**config.mk**
```make
export PLATFORM = ihp-sg13g2
export DESIGN_NAME = dmem_access_arbiter
export DESIGN_NICKNAME = d
export VERILOG_FILES = /design/src/rtl/dmem_access_arbiter.sv
export SDC_FILE = /design/constraint.sdc
export NUM_CORES = 1
export LEC_CHECK = 0
export ABC_AREA = 1
export CAP_MARGIN = 20
export CORE_ASPECT_RATIO = 1.5
export CORE_UTILIZATION = 65
export DETAILED_ROUTE_END_ITERATION = 12
export DONT_BUFFER_PORTS = 1
export PLACE_DENSITY = 0.83
export SETUP_SLACK_MARGIN = 0.02
export SLEW_MARGIN = 10
export SYNTH_ARGS = -nofsm -noshare
export SYNTH_HDL_FRONTEND = slang
export SYNTH_SLANG_ARGS = --single-unit
export TNS_END_PERCENT = 1
```
**constraint.sdc**
```tcl
create_clock -name clk -period 3.5 [get_ports clk]
set_input_delay 0.7 -clock clk [delete_from_list [all_inputs] [get_ports clk]]
set_output_delay 0.7 -clock clk [all_outputs]
set_load 0.05 [all_outputs]
```
**src/rtl/dmem_access_arbiter.sv**
```systemverilog
// Shares the single-port data memory between the MEM stage and the UART debug
// channel; routes instruction-memory debug accesses to the imem debug port.
module dmem_access_arbiter #(
    parameter int unsigned MAX_WAIT = 8,
    parameter int unsigned DADDR_W  = 9
) (
    input  logic               clk,
    input  logic               reset,
    input  logic               cpu_req_valid,
    input  logic               cpu_we,
    input  logic [31:0]        cpu_addr,
    input  logic [31:0]        cpu_wdata,
    output logic [31:0]        cpu_rdata,
    output logic               cpu_stall,
    input  logic               cpu_halt,
    input  logic               dbg_req_valid,
    output logic               dbg_req_ready,
    input  logic               dbg_rw,
    input  logic               dbg_mem_type,
    input  logic [DADDR_W-1:0] dbg_addr,
    input  logic [31:0]        dbg_wdata,
    output logic               dbg_resp_valid,
    input  logic               dbg_resp_ready,
    output logic [41:0]        dbg_resp_frame,
    output logic               mem_we,
    output logic               mem_re,
    output logic [31:0]        mem_addr,
    output logic [31:0]        mem_wdata,
    input  logic [31:0]        mem_rdata,
    output logic               imem_dbg_we,
    output logic [DADDR_W-1:0] imem_dbg_addr,
    output logic [31:0]        imem_dbg_wdata,
    input  logic [31:0]        imem_dbg_rdata
);

    typedef enum logic [1:0] {
        S_IDLE = 2'd0,
        S_ARB  = 2'd1,
        S_RESP = 2'd2
    } state_t;

    localparam logic [7:0] LP_MAX_WAIT = 8'(MAX_WAIT);

    state_t               r_state, w_state_nxt;
    logic [7:0]           r_wait_cnt, w_wait_cnt_nxt;
    logic                 r_rw, r_type;
    logic [DADDR_W-1:0]   r_addr;
    logic [31:0]          r_wdata;
    logic [41:0]          r_frame, w_frame_nxt;
    logic                 w_latch;
    logic                 w_dgrant;
    logic [8:0]           w_faddr;

    assign w_faddr = 9'(r_addr);

    // Grant kept apart from the FSM block: mem_rdata depends on mem_addr, which depends on it.
    assign w_dgrant = !reset && (r_state == S_ARB) && !r_type &&
                      (!cpu_req_valid || cpu_halt || (r_wait_cnt == LP_MAX_WAIT));

    always_comb begin
        if (w_dgrant) begin
            mem_we    = r_rw;
            mem_re    = !r_rw;
            mem_addr  = 32'({r_addr, 2'b00});
            mem_wdata = r_wdata;
            cpu_rdata = '0;
        end else begin
            mem_we    = cpu_req_valid & cpu_we;
            mem_re    = cpu_req_valid & !cpu_we;
            mem_addr  = cpu_addr;
            mem_wdata = cpu_wdata;
            cpu_rdata = mem_rdata;
        end
    end

    assign cpu_stall      = w_dgrant & cpu_req_valid;
    assign imem_dbg_addr  = r_addr;
    assign imem_dbg_wdata = r_wdata;
    assign dbg_resp_frame = r_frame;

    always_comb begin
        w_state_nxt    = r_state;
        w_wait_cnt_nxt = r_wait_cnt;
        w_frame_nxt    = r_frame;
        w_latch        = 1'b0;
        dbg_req_ready  = 1'b0;
        dbg_resp_valid = 1'b0;
        imem_dbg_we    = 1'b0;
        case (r_state)
            S_IDLE: begin
                dbg_req_ready = 1'b1;
                if (dbg_req_valid) begin
                    w_latch        = 1'b1;
                    w_wait_cnt_nxt = '0;
                    w_state_nxt    = S_ARB;
                end
            end
            S_ARB: begin
                if (!r_type) begin
                    if (w_dgrant) begin
                        if (r_rw) begin
                            w_state_nxt = S_IDLE;
                        end else begin
                            w_frame_nxt = {1'b0, w_faddr, mem_rdata};
                            w_state_nxt = S_RESP;
                        end
                    end else if (r_wait_cnt != '1) begin
                        w_wait_cnt_nxt = r_wait_cnt + 8'd1;
                    end
                end else if (cpu_halt) begin
                    if (r_rw) begin
                        imem_dbg_we = 1'b1;
                        w_state_nxt = S_IDLE;
                    end else begin
                        w_frame_nxt = {1'b0, w_faddr, imem_dbg_rdata};
                        w_state_nxt = S_RESP;
                    end
                end else begin
                    w_frame_nxt = {1'b1, w_faddr, 32'h0};
                    w_state_nxt = S_RESP;
                end
            end
            S_RESP: begin
                dbg_resp_valid = 1'b1;
                if (dbg_resp_ready) w_state_nxt = S_IDLE;
            end
            default: w_state_nxt = S_IDLE;
        endcase
        // Reset silences every debug-side output in the cycle it is asserted.
        if (reset) begin
            dbg_req_ready  = 1'b0;
            dbg_resp_valid = 1'b0;
            imem_dbg_we    = 1'b0;
        end
    end

    always_ff @(posedge clk) begin
        if (reset) begin
            r_state    <= S_IDLE;
            r_wait_cnt <= '0;
            r_rw       <= 1'b0;
            r_type     <= 1'b0;
            r_addr     <= '0;
            r_wdata    <= '0;
            r_frame    <= '0;
        end else begin
            r_state    <= w_state_nxt;
            r_wait_cnt <= w_wait_cnt_nxt;
            r_frame    <= w_frame_nxt;
            if (w_latch) begin
                r_rw    <= dbg_rw;
                r_type  <= dbg_mem_type;
                r_addr  <= dbg_addr;
                r_wdata <= dbg_wdata;
            end
        end
    end

endmodule

```
Word-level counts from Yosys, hierarchy flattened
Cells that the tools add are included.
- register bits: 95
- bits of input ports: 178
- output and inout bits: 185
- logic and storage cells: 72
- add/subtract/negate cells: 1
- equal/unequal tests: 12
- multiplexer cells: 33
- bitwise logic cells: 3
- reduce and logical (&&, ||, !) cells: 16
- operators by type and width (cell ; number):
    2-to-1 mux 42 bit ; 5
    2-to-1 mux 32 bit ; 3
    2-to-1 mux 8 bit ; 4
    case mux 8 bit (2 select lines) ; 1
    2-to-1 mux 1 bit ; 13
    2-to-1 mux 2 bit ; 6
    != test 2 bit, second input constant ; 5
    adder 8 x 1 -> 8 bit, second input constant ; 1
    == test 8 x 4 -> 1 bit, second input constant ; 1
    != test 8 bit, second input constant ; 1
    case mux 2 bit (3 select lines) ; 1
    zero test 1 bit ; 5
    AND reduction 5 bit ; 1
    != test 2 x 1 -> 1 bit, second input constant ; 2
    AND reduction 4 bit ; 1
    nonzero test 2 bit ; 2
    bitwise AND 1 bit ; 3
    logical AND 1 bit ; 3
    != test 3 bit, second input constant ; 1
    AND reduction 3 bit ; 1
    == test 2 x 1 -> 1 bit, second input constant ; 1
    == test 2 bit, second input constant ; 1
    zero test 2 bit ; 1
    logical OR 1 bit ; 2

Longest topological paths before layout
Gate-level depths: netlist of run 1.
- depth in word-level cells: 7
- depth in mapped cells: 13
- depth with buffers taken out: 11

Least setup slack after synthesis of run 1
No wires, ideal clock.
- path kind: input -> output
- start point: input port reset
- end point: output port imem_dbg_we
- arrival time: 1.665 ns
- data required time: 2.800 ns
- setup slack: 1.135 ns
- cell stages on the path: 5
- cell sequence: buf_2 -> inv_1 -> buf_1 -> nand3_1 -> nor3_1
- cells in the longest elaborated chain, start to end: 1
- RTL lines (item ; line ; RTL):
    start: declaration ; 8 ; input logic reset,
    2-to-1 mux 1 bit ; 130 ; if (reset) begin
    end: declaration ; 30 ; output logic imem_dbg_we,
Every way passes these cells.

Final worst setup path of run 1
- start point: input port cpu_req_valid
- end point: output port cpu_rdata[31]
- cells in the longest elaborated chain, start to end: 5
- RTL lines (item ; line ; RTL):
    start: declaration ; 9 ; input logic cpu_req_valid,
    zero test 1 bit ; 58 ; (!cpu_req_valid || cpu_halt || (r_wait_cnt == LP_MAX_WAIT));
    logical OR 1 bit (2 in series) ; 58 ;
    logical AND 1 bit ; 57 ; assign w_dgrant = !reset && (r_state == S_ARB) && !r_type &&
    2-to-1 mux 32 bit ; 61 ; if (w_dgrant) begin
    end: declaration ; 13 ; output logic [31:0] cpu_rdata,
Every way passes these cells.

==> flow_metrics.env, run 1 <==
export IMPL_hold_viol=0
export IMPL_drv_fanout=1
export IMPL_seqCellArea_mm2=0.00465
export IMPL_start_util_pct=66.2
export IMPL_stdcell_count=854
export IMPL_antenna_cells=0
export IMPL_drive_above_1_share_pct=13.2
export IMPL_outcome="finished, violations left"
export IMPL_fp_row_count=40
export IMPL_drtPass1Iterations=4
export IMPL_whs_path_depth=2
export IMPL_avgSynthCellArea_um2=14.3
export IMPL_cts_tree="built"
export IMPL_p_switching_mw=0.829
export IMPL_areaGrowthSynthToFinish_pct=14.4
export IMPL_cts_max_level=4
export IMPL_final_area_mm2=0.0117
export IMPL_grt_pass1_vias=4971
export IMPL_comb_power_share_pct=14.6
export IMPL_total_power_mw=3.19
export IMPL_crit_chain="inv_1, nor2_1, a21oi_1, buf_2, buf_8, buf_8, buf_1, buf_1, buf_1, nor2b_1"
export IMPL_ys_ff_latch=95
export IMPL_ant_nets=0
export IMPL_drtIter0Drc=283
export IMPL_finalSetupTns_ns=0
export IMPL_grt_usage_pct=13.0
export IMPL_hold_class="flip-flop to flip-flop"
export IMPL_synth_ff_type="dfrbpq_1"
export IMPL_nWellTaps=0
export IMPL_clock_path_buffers=2
export IMPL_dp_hpwl_mm=22.0
export IMPL_crit_type="input port to output pin"
export IMPL_clock_latency_ns=0.30
export IMPL_finalCritPeriodShare_pct=79.0
export IMPL_cts_made_buffers=17
export IMPL_clkSlewWorstSetupHoldPaths_ns=0.03
export IMPL_nNetsFinal=1033
export IMPL_finClkSkew_ns=0.0104
export IMPL_fp_dieArea_mm2=0.0258
export IMPL_postCtsHoldBufs=0
export IMPL_drv_slew=0
export IMPL_multi_input_area_mm2=0.00455
export IMPL_antenna_found_initial=0
export IMPL_io_buffer_count=0
export IMPL_max_stage_delay_ns=0.35
export IMPL_final_setup_viol_count=0
export IMPL_nFillCells=715
export IMPL_fin_util_pct=75.8
export IMPL_via_count=5073
export IMPL_path_max_fanout=8
export IMPL_dp_slack_ns=0.721
export IMPL_seqPwrFrac_pct=54.1
export IMPL_drc=0
export IMPL_period_minus_slack_ns=2.76
export IMPL_syn_inst=714
export IMPL_worstPathArrival_ns=2.06
export IMPL_root_buffer="buf_8"
export IMPL_post_cts_resized=0
export IMPL_hold_slack_ns=0.289
export IMPL_yosys_warnings=1
export IMPL_seq_area_frac_synth_pct=45.7
export IMPL_placed_area_mm2=0.0109
export IMPL_wire_per_inst_um=29.6
export IMPL_p_clk_share_pct=31.3
export IMPL_slew_headroom_pct=71.3
export IMPL_ios=363
export IMPL_fmax_mhz=362
export IMPL_dpl_cell_count=836
export IMPL_maxCapViolations=0
export IMPL_reg2reg_depth=14
export IMPL_die_y_um=188
export IMPL_violations="max-fanout violations"
export IMPL_worst_slack_ns=0.736
export IMPL_power_internal_mw=2.36
export IMPL_design_core_area_mm2=0.0154
export IMPL_fp_dieW_um=137
export IMPL_required_ns=2.80
export IMPL_switching_share_pct=26.0
export IMPL_worst_pin_slew_ns=0.721
export IMPL_grt_ovfl_total=0
export IMPL_place_gp_congestion=0.673
export IMPL_power_density_mw_per_mm2=273
export IMPL_cellLeakagePower_nw=296
export IMPL_peakVddDrop_mv=4.10
export IMPL_grt_pass1_wl_mm=37.2
export IMPL_cts_setup_buffers=0
export IMPL_vias_per_cell=5.94
export IMPL_startpoint_type="input port"
export IMPL_grt_max_degree=17
export IMPL_routed_wl_mm=25.3
export IMPL_synth_distinct_cells=27
export IMPL_final_cell_mix="95 x dfrbpq_1, 95 x tiehi, 94 x a21oi_1"
export IMPL_cpMaxStageDelayCell="nor2b_1"
export IMPL_clkSinkCount=95
export IMPL_cp_common_cell="buf_1"
export IMPL_synth_cell_area_mm2=0.0102
export IMPL_rsz0062_at_grt="false"
export IMPL_end_kind="output pin"
## metal layers
metal | vias to the layer above | wire (um) | GRT usage, %
Metal3 | 198 | 11500 | 20.2
Metal5 | - | 0 | 0
Metal4 | 0 | 1110 | 0.681
Metal2 | 2287 | 12700 | 32.9
Metal1 | 2588 | - | -
## cells by family after synthesis
kind of cell           share of synthesized area (%)
AOI/OAI and AO/OA                               16.0
buffers and inverters                           9.67
DFF                                             45.7
other                                         0.0712
and+or+nand+nor                                 28.5
## synthesized netlist by cell type (7+ instances only)
library cell  instances  area (um^2)
nand2_1              56          406
buf_2                17          154
nor3_1                7         63.5
o21ai_1              48          435
a21oi_1              94          853
dfrbpq_1             95         4650
inv_1                59          321
nor2_1               64          464
nor2b_1              58          526
nor2_2               81          882
nand3_1              47          426
buf_1                34          247
a22oi_1              32          347
## power groups by stage
stage / registers [mW] / clock network, mW / logic, mW
2_1_floorplan: 1.72 / 0 / 0.403
6_report: 1.73 / 0.999 / 0.465
3_3_place_gp: 1.74 / 0 / 0.451
5_1_grt: 1.73 / 1.05 / 0.502
4_1_cts: 1.73 / 1.01 / 0.462
3_5_place_dp: 1.74 / 0 / 0.460
## final timing paths
path | startpoint | endpoint | slack, ns
setup reg to reg | r_wait_cnt[1] | r_wait_cnt[3] | 1.66
hold reg to reg | r_wait_cnt[7] | r_wait_cnt[7] | 0.29
hold / removal | r_wait_cnt[7] | r_wait_cnt[7] | 0.29
setup / recovery | cpu_req_valid | cpu_rdata[31] | 0.74
## worst max-delay path: cells and delay by family
kind | cells | cell delay (ns)
compound gates | 1 | 0.18
simple gates | 2 | 0.42
buf+inv | 7 | 0.74
## cell type report
| cell class | count | share of cell area, % |
|---|---|---|
| Sequential cell | 95 | 39.9 |
| Multi-Input combinational cell | 498 | 39.0 |
| Clock buffer | 17 | 6.42 |
| Tie cell | 95 | 5.91 |
| Timing Repair Buffer | 85 | 5.62 |
| Inverter | 63 | 3.13 |
| Clock inverter | 1 | 0.0467 |
## sequential cells by signal (all words and copies together), names as in the netlist
name	cells
r_type	1
imem_dbg_wdata	32
imem_dbg_addr	9
dbg_resp_frame	42
r_rw	1
r_state	2
r_wait_cnt	8
Note: power is estimated with default switching activity, not from simulation.
==> run 2, diff against run 1 <==
--- a/config.mk
+++ b/config.mk
@@ -8,10 +8,10 @@
 export ABC_AREA = 1
 export CAP_MARGIN = 20
 export CORE_ASPECT_RATIO = 1.5
-export CORE_UTILIZATION = 65
+export CORE_UTILIZATION = 63
 export DETAILED_ROUTE_END_ITERATION = 12
 export DONT_BUFFER_PORTS = 1
-export PLACE_DENSITY = 0.83
+export PLACE_DENSITY = 0.81
 export SETUP_SLACK_MARGIN = 0.02
 export SLEW_MARGIN = 10
 export SYNTH_ARGS = -nofsm -noshare
==> constraint.sdc (replaced) <==
create_clock -name clk -period 2.8 [get_ports clk]
set_input_delay 0.56 -clock clk [delete_from_list [all_inputs] [get_ports clk]]
set_output_delay 0.56 -clock clk [all_outputs]
set_load 0.05 [all_outputs]
==> run 2 against run 1 <==
Compared with the run above:
- the flow still finishes with violations (max-fanout violations)
- clock power increased by 25%
- largest cell class unchanged
- sequential power increased by 25%
- sequential share of layout area decreased by 1.7 points
- worst setup slack got worse by 0.45 ns
- global-route usage increased by 0.62 points
- wire length increased by 6.8%
- clock-buffer cell count unchanged
- total power increased by 27%
- first-iteration DRC count increased by 25%
- hold slack improved by 0.0057 ns
- final cell count increased by 6.6%
==> flow_metrics.env, run 2 (synthesized netlist as in run 1, its figures left out) <==
export IMPL_clkSlewWorstSetupHoldPaths_ns=0.03
export IMPL_clock_path_buffers=2
export IMPL_ff2ff_setup_slack_ns=1.00
export IMPL_period_minus_slack_ns=2.52
export IMPL_path_max_fanout=8
export IMPL_clock_latency_ns=0.30
export IMPL_wire_per_inst_um=29.7
export IMPL_min_from="r_wait_cnt[7]"
export IMPL_fp_row_count=40
export IMPL_cpMaxStageDelayCell="a21oi_1"
export IMPL_post_cts_resized=0
export IMPL_nFillCells=696
export IMPL_end_kind="output pin"
export IMPL_root_buffer="buf_8"
export IMPL_reg2reg_from="r_wait_cnt[4]"
export IMPL_drv_slew=0
export IMPL_nWellTaps=0
export IMPL_fp_dieArea_mm2=0.0265
export IMPL_hold_class="flip-flop to flip-flop"
export IMPL_reg2reg_depth=14
export IMPL_total_power_mw=4.04
export IMPL_worst_pin_slew_ns=0.679
export IMPL_routed_wl_mm=27.0
export IMPL_place_gp_congestion=0.678
export IMPL_crit_family="buffers and inverters"
export IMPL_crit_chain="inv_1, nand2_1, nor2_1, nand2_1, a21oi_1, buf_2, buf_1, buf_1, nor2_1, a21oi_1, buf_1"
export IMPL_grt_pass1_vias=5208
export IMPL_areaGrowthSynthToFinish_pct=19.6
export IMPL_grt_ovfl_total=0
export IMPL_ant_nets=0
export IMPL_cts_max_level=4
export IMPL_drtPass1Iterations=4
export IMPL_drive_above_1_share_pct=14.1
export IMPL_max_stage_delay_ns=0.31
export IMPL_hold_viol=0
export IMPL_finalCritPeriodShare_pct=89.9
export IMPL_crit_type="flip-flop to output pin"
export IMPL_via_count=5347
export IMPL_dp_hpwl_mm=23.1
export IMPL_peakVddDrop_mv=22.4
export IMPL_drc=0
export IMPL_ios=363
export IMPL_startpoint_type="flip-flop"
export IMPL_maxCapViolations=0
export IMPL_power_density_mw_per_mm2=331
export IMPL_clkSinkCount=95
export IMPL_slew_headroom_pct=72.9
export IMPL_final_setup_viol_count=0
export IMPL_worst_path_buf_inv=5
export IMPL_design_core_area_mm2=0.0156
export IMPL_antenna_cells=0
export IMPL_grt_usage_pct=13.6
export IMPL_die_y_um=191
export IMPL_finClkSkew_ns=0.00792
export IMPL_worstPathArrival_ns=1.96
export IMPL_drv_fanout=1
export IMPL_cts_setup_buffers=0
export IMPL_rsz0062_at_grt="false"
export IMPL_finalSetupTns_ns=0
export IMPL_largest_reg_flops=42
export IMPL_whs_path_depth=2
export IMPL_required_ns=2.24
export IMPL_io_buffer_count=0
export IMPL_grt_pass1_wl_mm=39.5
export IMPL_fmax_mhz=397
export IMPL_worst_r2r_endpoint="r_wait_cnt[2]"
export IMPL_cellLeakagePower_nw=285
export IMPL_final_common_cell="buf_1"
export IMPL_grt_max_degree=17
export IMPL_cts_tree="built"
export IMPL_start_util_pct=65.3
export IMPL_fp_dieW_um=139
export IMPL_postCtsHoldBufs=0
export IMPL_drtIter0Drc=353
export IMPL_final_cell_mix="121 x buf_1, 95 x dfrbpq_1, 95 x tiehi"
export IMPL_nNetsFinal=1089
export IMPL_antenna_found_initial=0
export IMPL_violations="max-fanout violations"
export IMPL_cp_common_cell="buf_1"
export IMPL_min_to="r_wait_cnt[7]"
export IMPL_outcome="finished, violations left"
export IMPL_vias_per_cell=5.88
export IMPL_cts_made_buffers=17
-- run 2: cell types whose count changed in the layout (fill, tap and decap cells not counted) --
| cell | change |
|---|---|
| buf_4 | +7 |
| buf_2 | +4 |
| buf_1 | +41 |
| buf_8 | +4 |
-- run 2: worst register-to-register path, stage by stage (launching register included) --
cell      delay [ns]
dfrbpq_1        0.18
inv_1           0.06
nand2_1         0.07
nor2_1          0.08
nand2_1         0.08
a21oi_1         0.31
buf_2           0.23
buf_8           0.11
buf_1           0.10
nor2_2          0.06
nand2_1         0.08
buf_1           0.18
nor2_1          0.07
nor2_1          0.06
nor2_1          0.04
-- run 2: per-layer routing --
metal	track usage, %	wire length [um]	part of all wire [%]	vias to the layer above
Metal1	-	-	-	2717
Metal2	34.5	13400	50	2412
Metal3	21.0	12100	45	218
Metal4	0.880	1540	5.7	0
Metal5	0	0	0	-
-- run 2: final cells by class --
type | count | area, um^2 | area share [%]
Sequential cell | 95 | 4650 | 38.2
Clock inverter | 1 | 5.44 | 0.0446
Timing Repair Buffer | 141 | 1180 | 9.72
Multi-Input combinational cell | 498 | 4550 | 37.3
Tie cell | 95 | 689 | 5.65
Inverter | 63 | 365 | 2.99
Clock buffer | 17 | 749 | 6.15
-- run 2: worst max path at each step --
stage / to / slack [ns] / start / cells past startpoint
global placement: mem_wdata[18] / 0.39 / reset / 8
floorplan: imem_dbg_we / 0.71 / reset / 5
CTS: mem_wdata[5] / 0.24 / r_wait_cnt[4] / 11
finish: mem_wdata[5] / 0.28 / r_wait_cnt[4] / 11
detailed placement: mem_wdata[5] / 0.34 / reset / 9
global route: mem_wdata[5] / 0.08 / r_wait_cnt[4] / 11
-- run 2: through the flow --
| step | cells | instance area (um^2) | util, % | worst slack [ns] | hold WS [ns] |
|---|---|---|---|---|---|
| 6_report | 910 | 12200 | 78.1 | 0.282 | 0.295 |
| 5_1_grt | 910 | 12200 | 78.1 | 0.0845 | 0.296 |
| 4_1_cts | 910 | 12200 | 78.1 | 0.239 | 0.295 |
| 3_5_place_dp | 892 | 11400 | 73.3 | 0.337 | 0.287 |
| 3_3_place_gp | 892 | 11400 | 73.3 | 0.390 | 0.282 |
| 2_1_floorplan | 808 | 10900 | - | 0.715 | 0.264 |
-- run 2: where the power goes --
group / switching, mW / internal [mW]
sequential: 0.199 / 1.96
combinational: 0.463 / 0.163
clock: 0.397 / 0.856
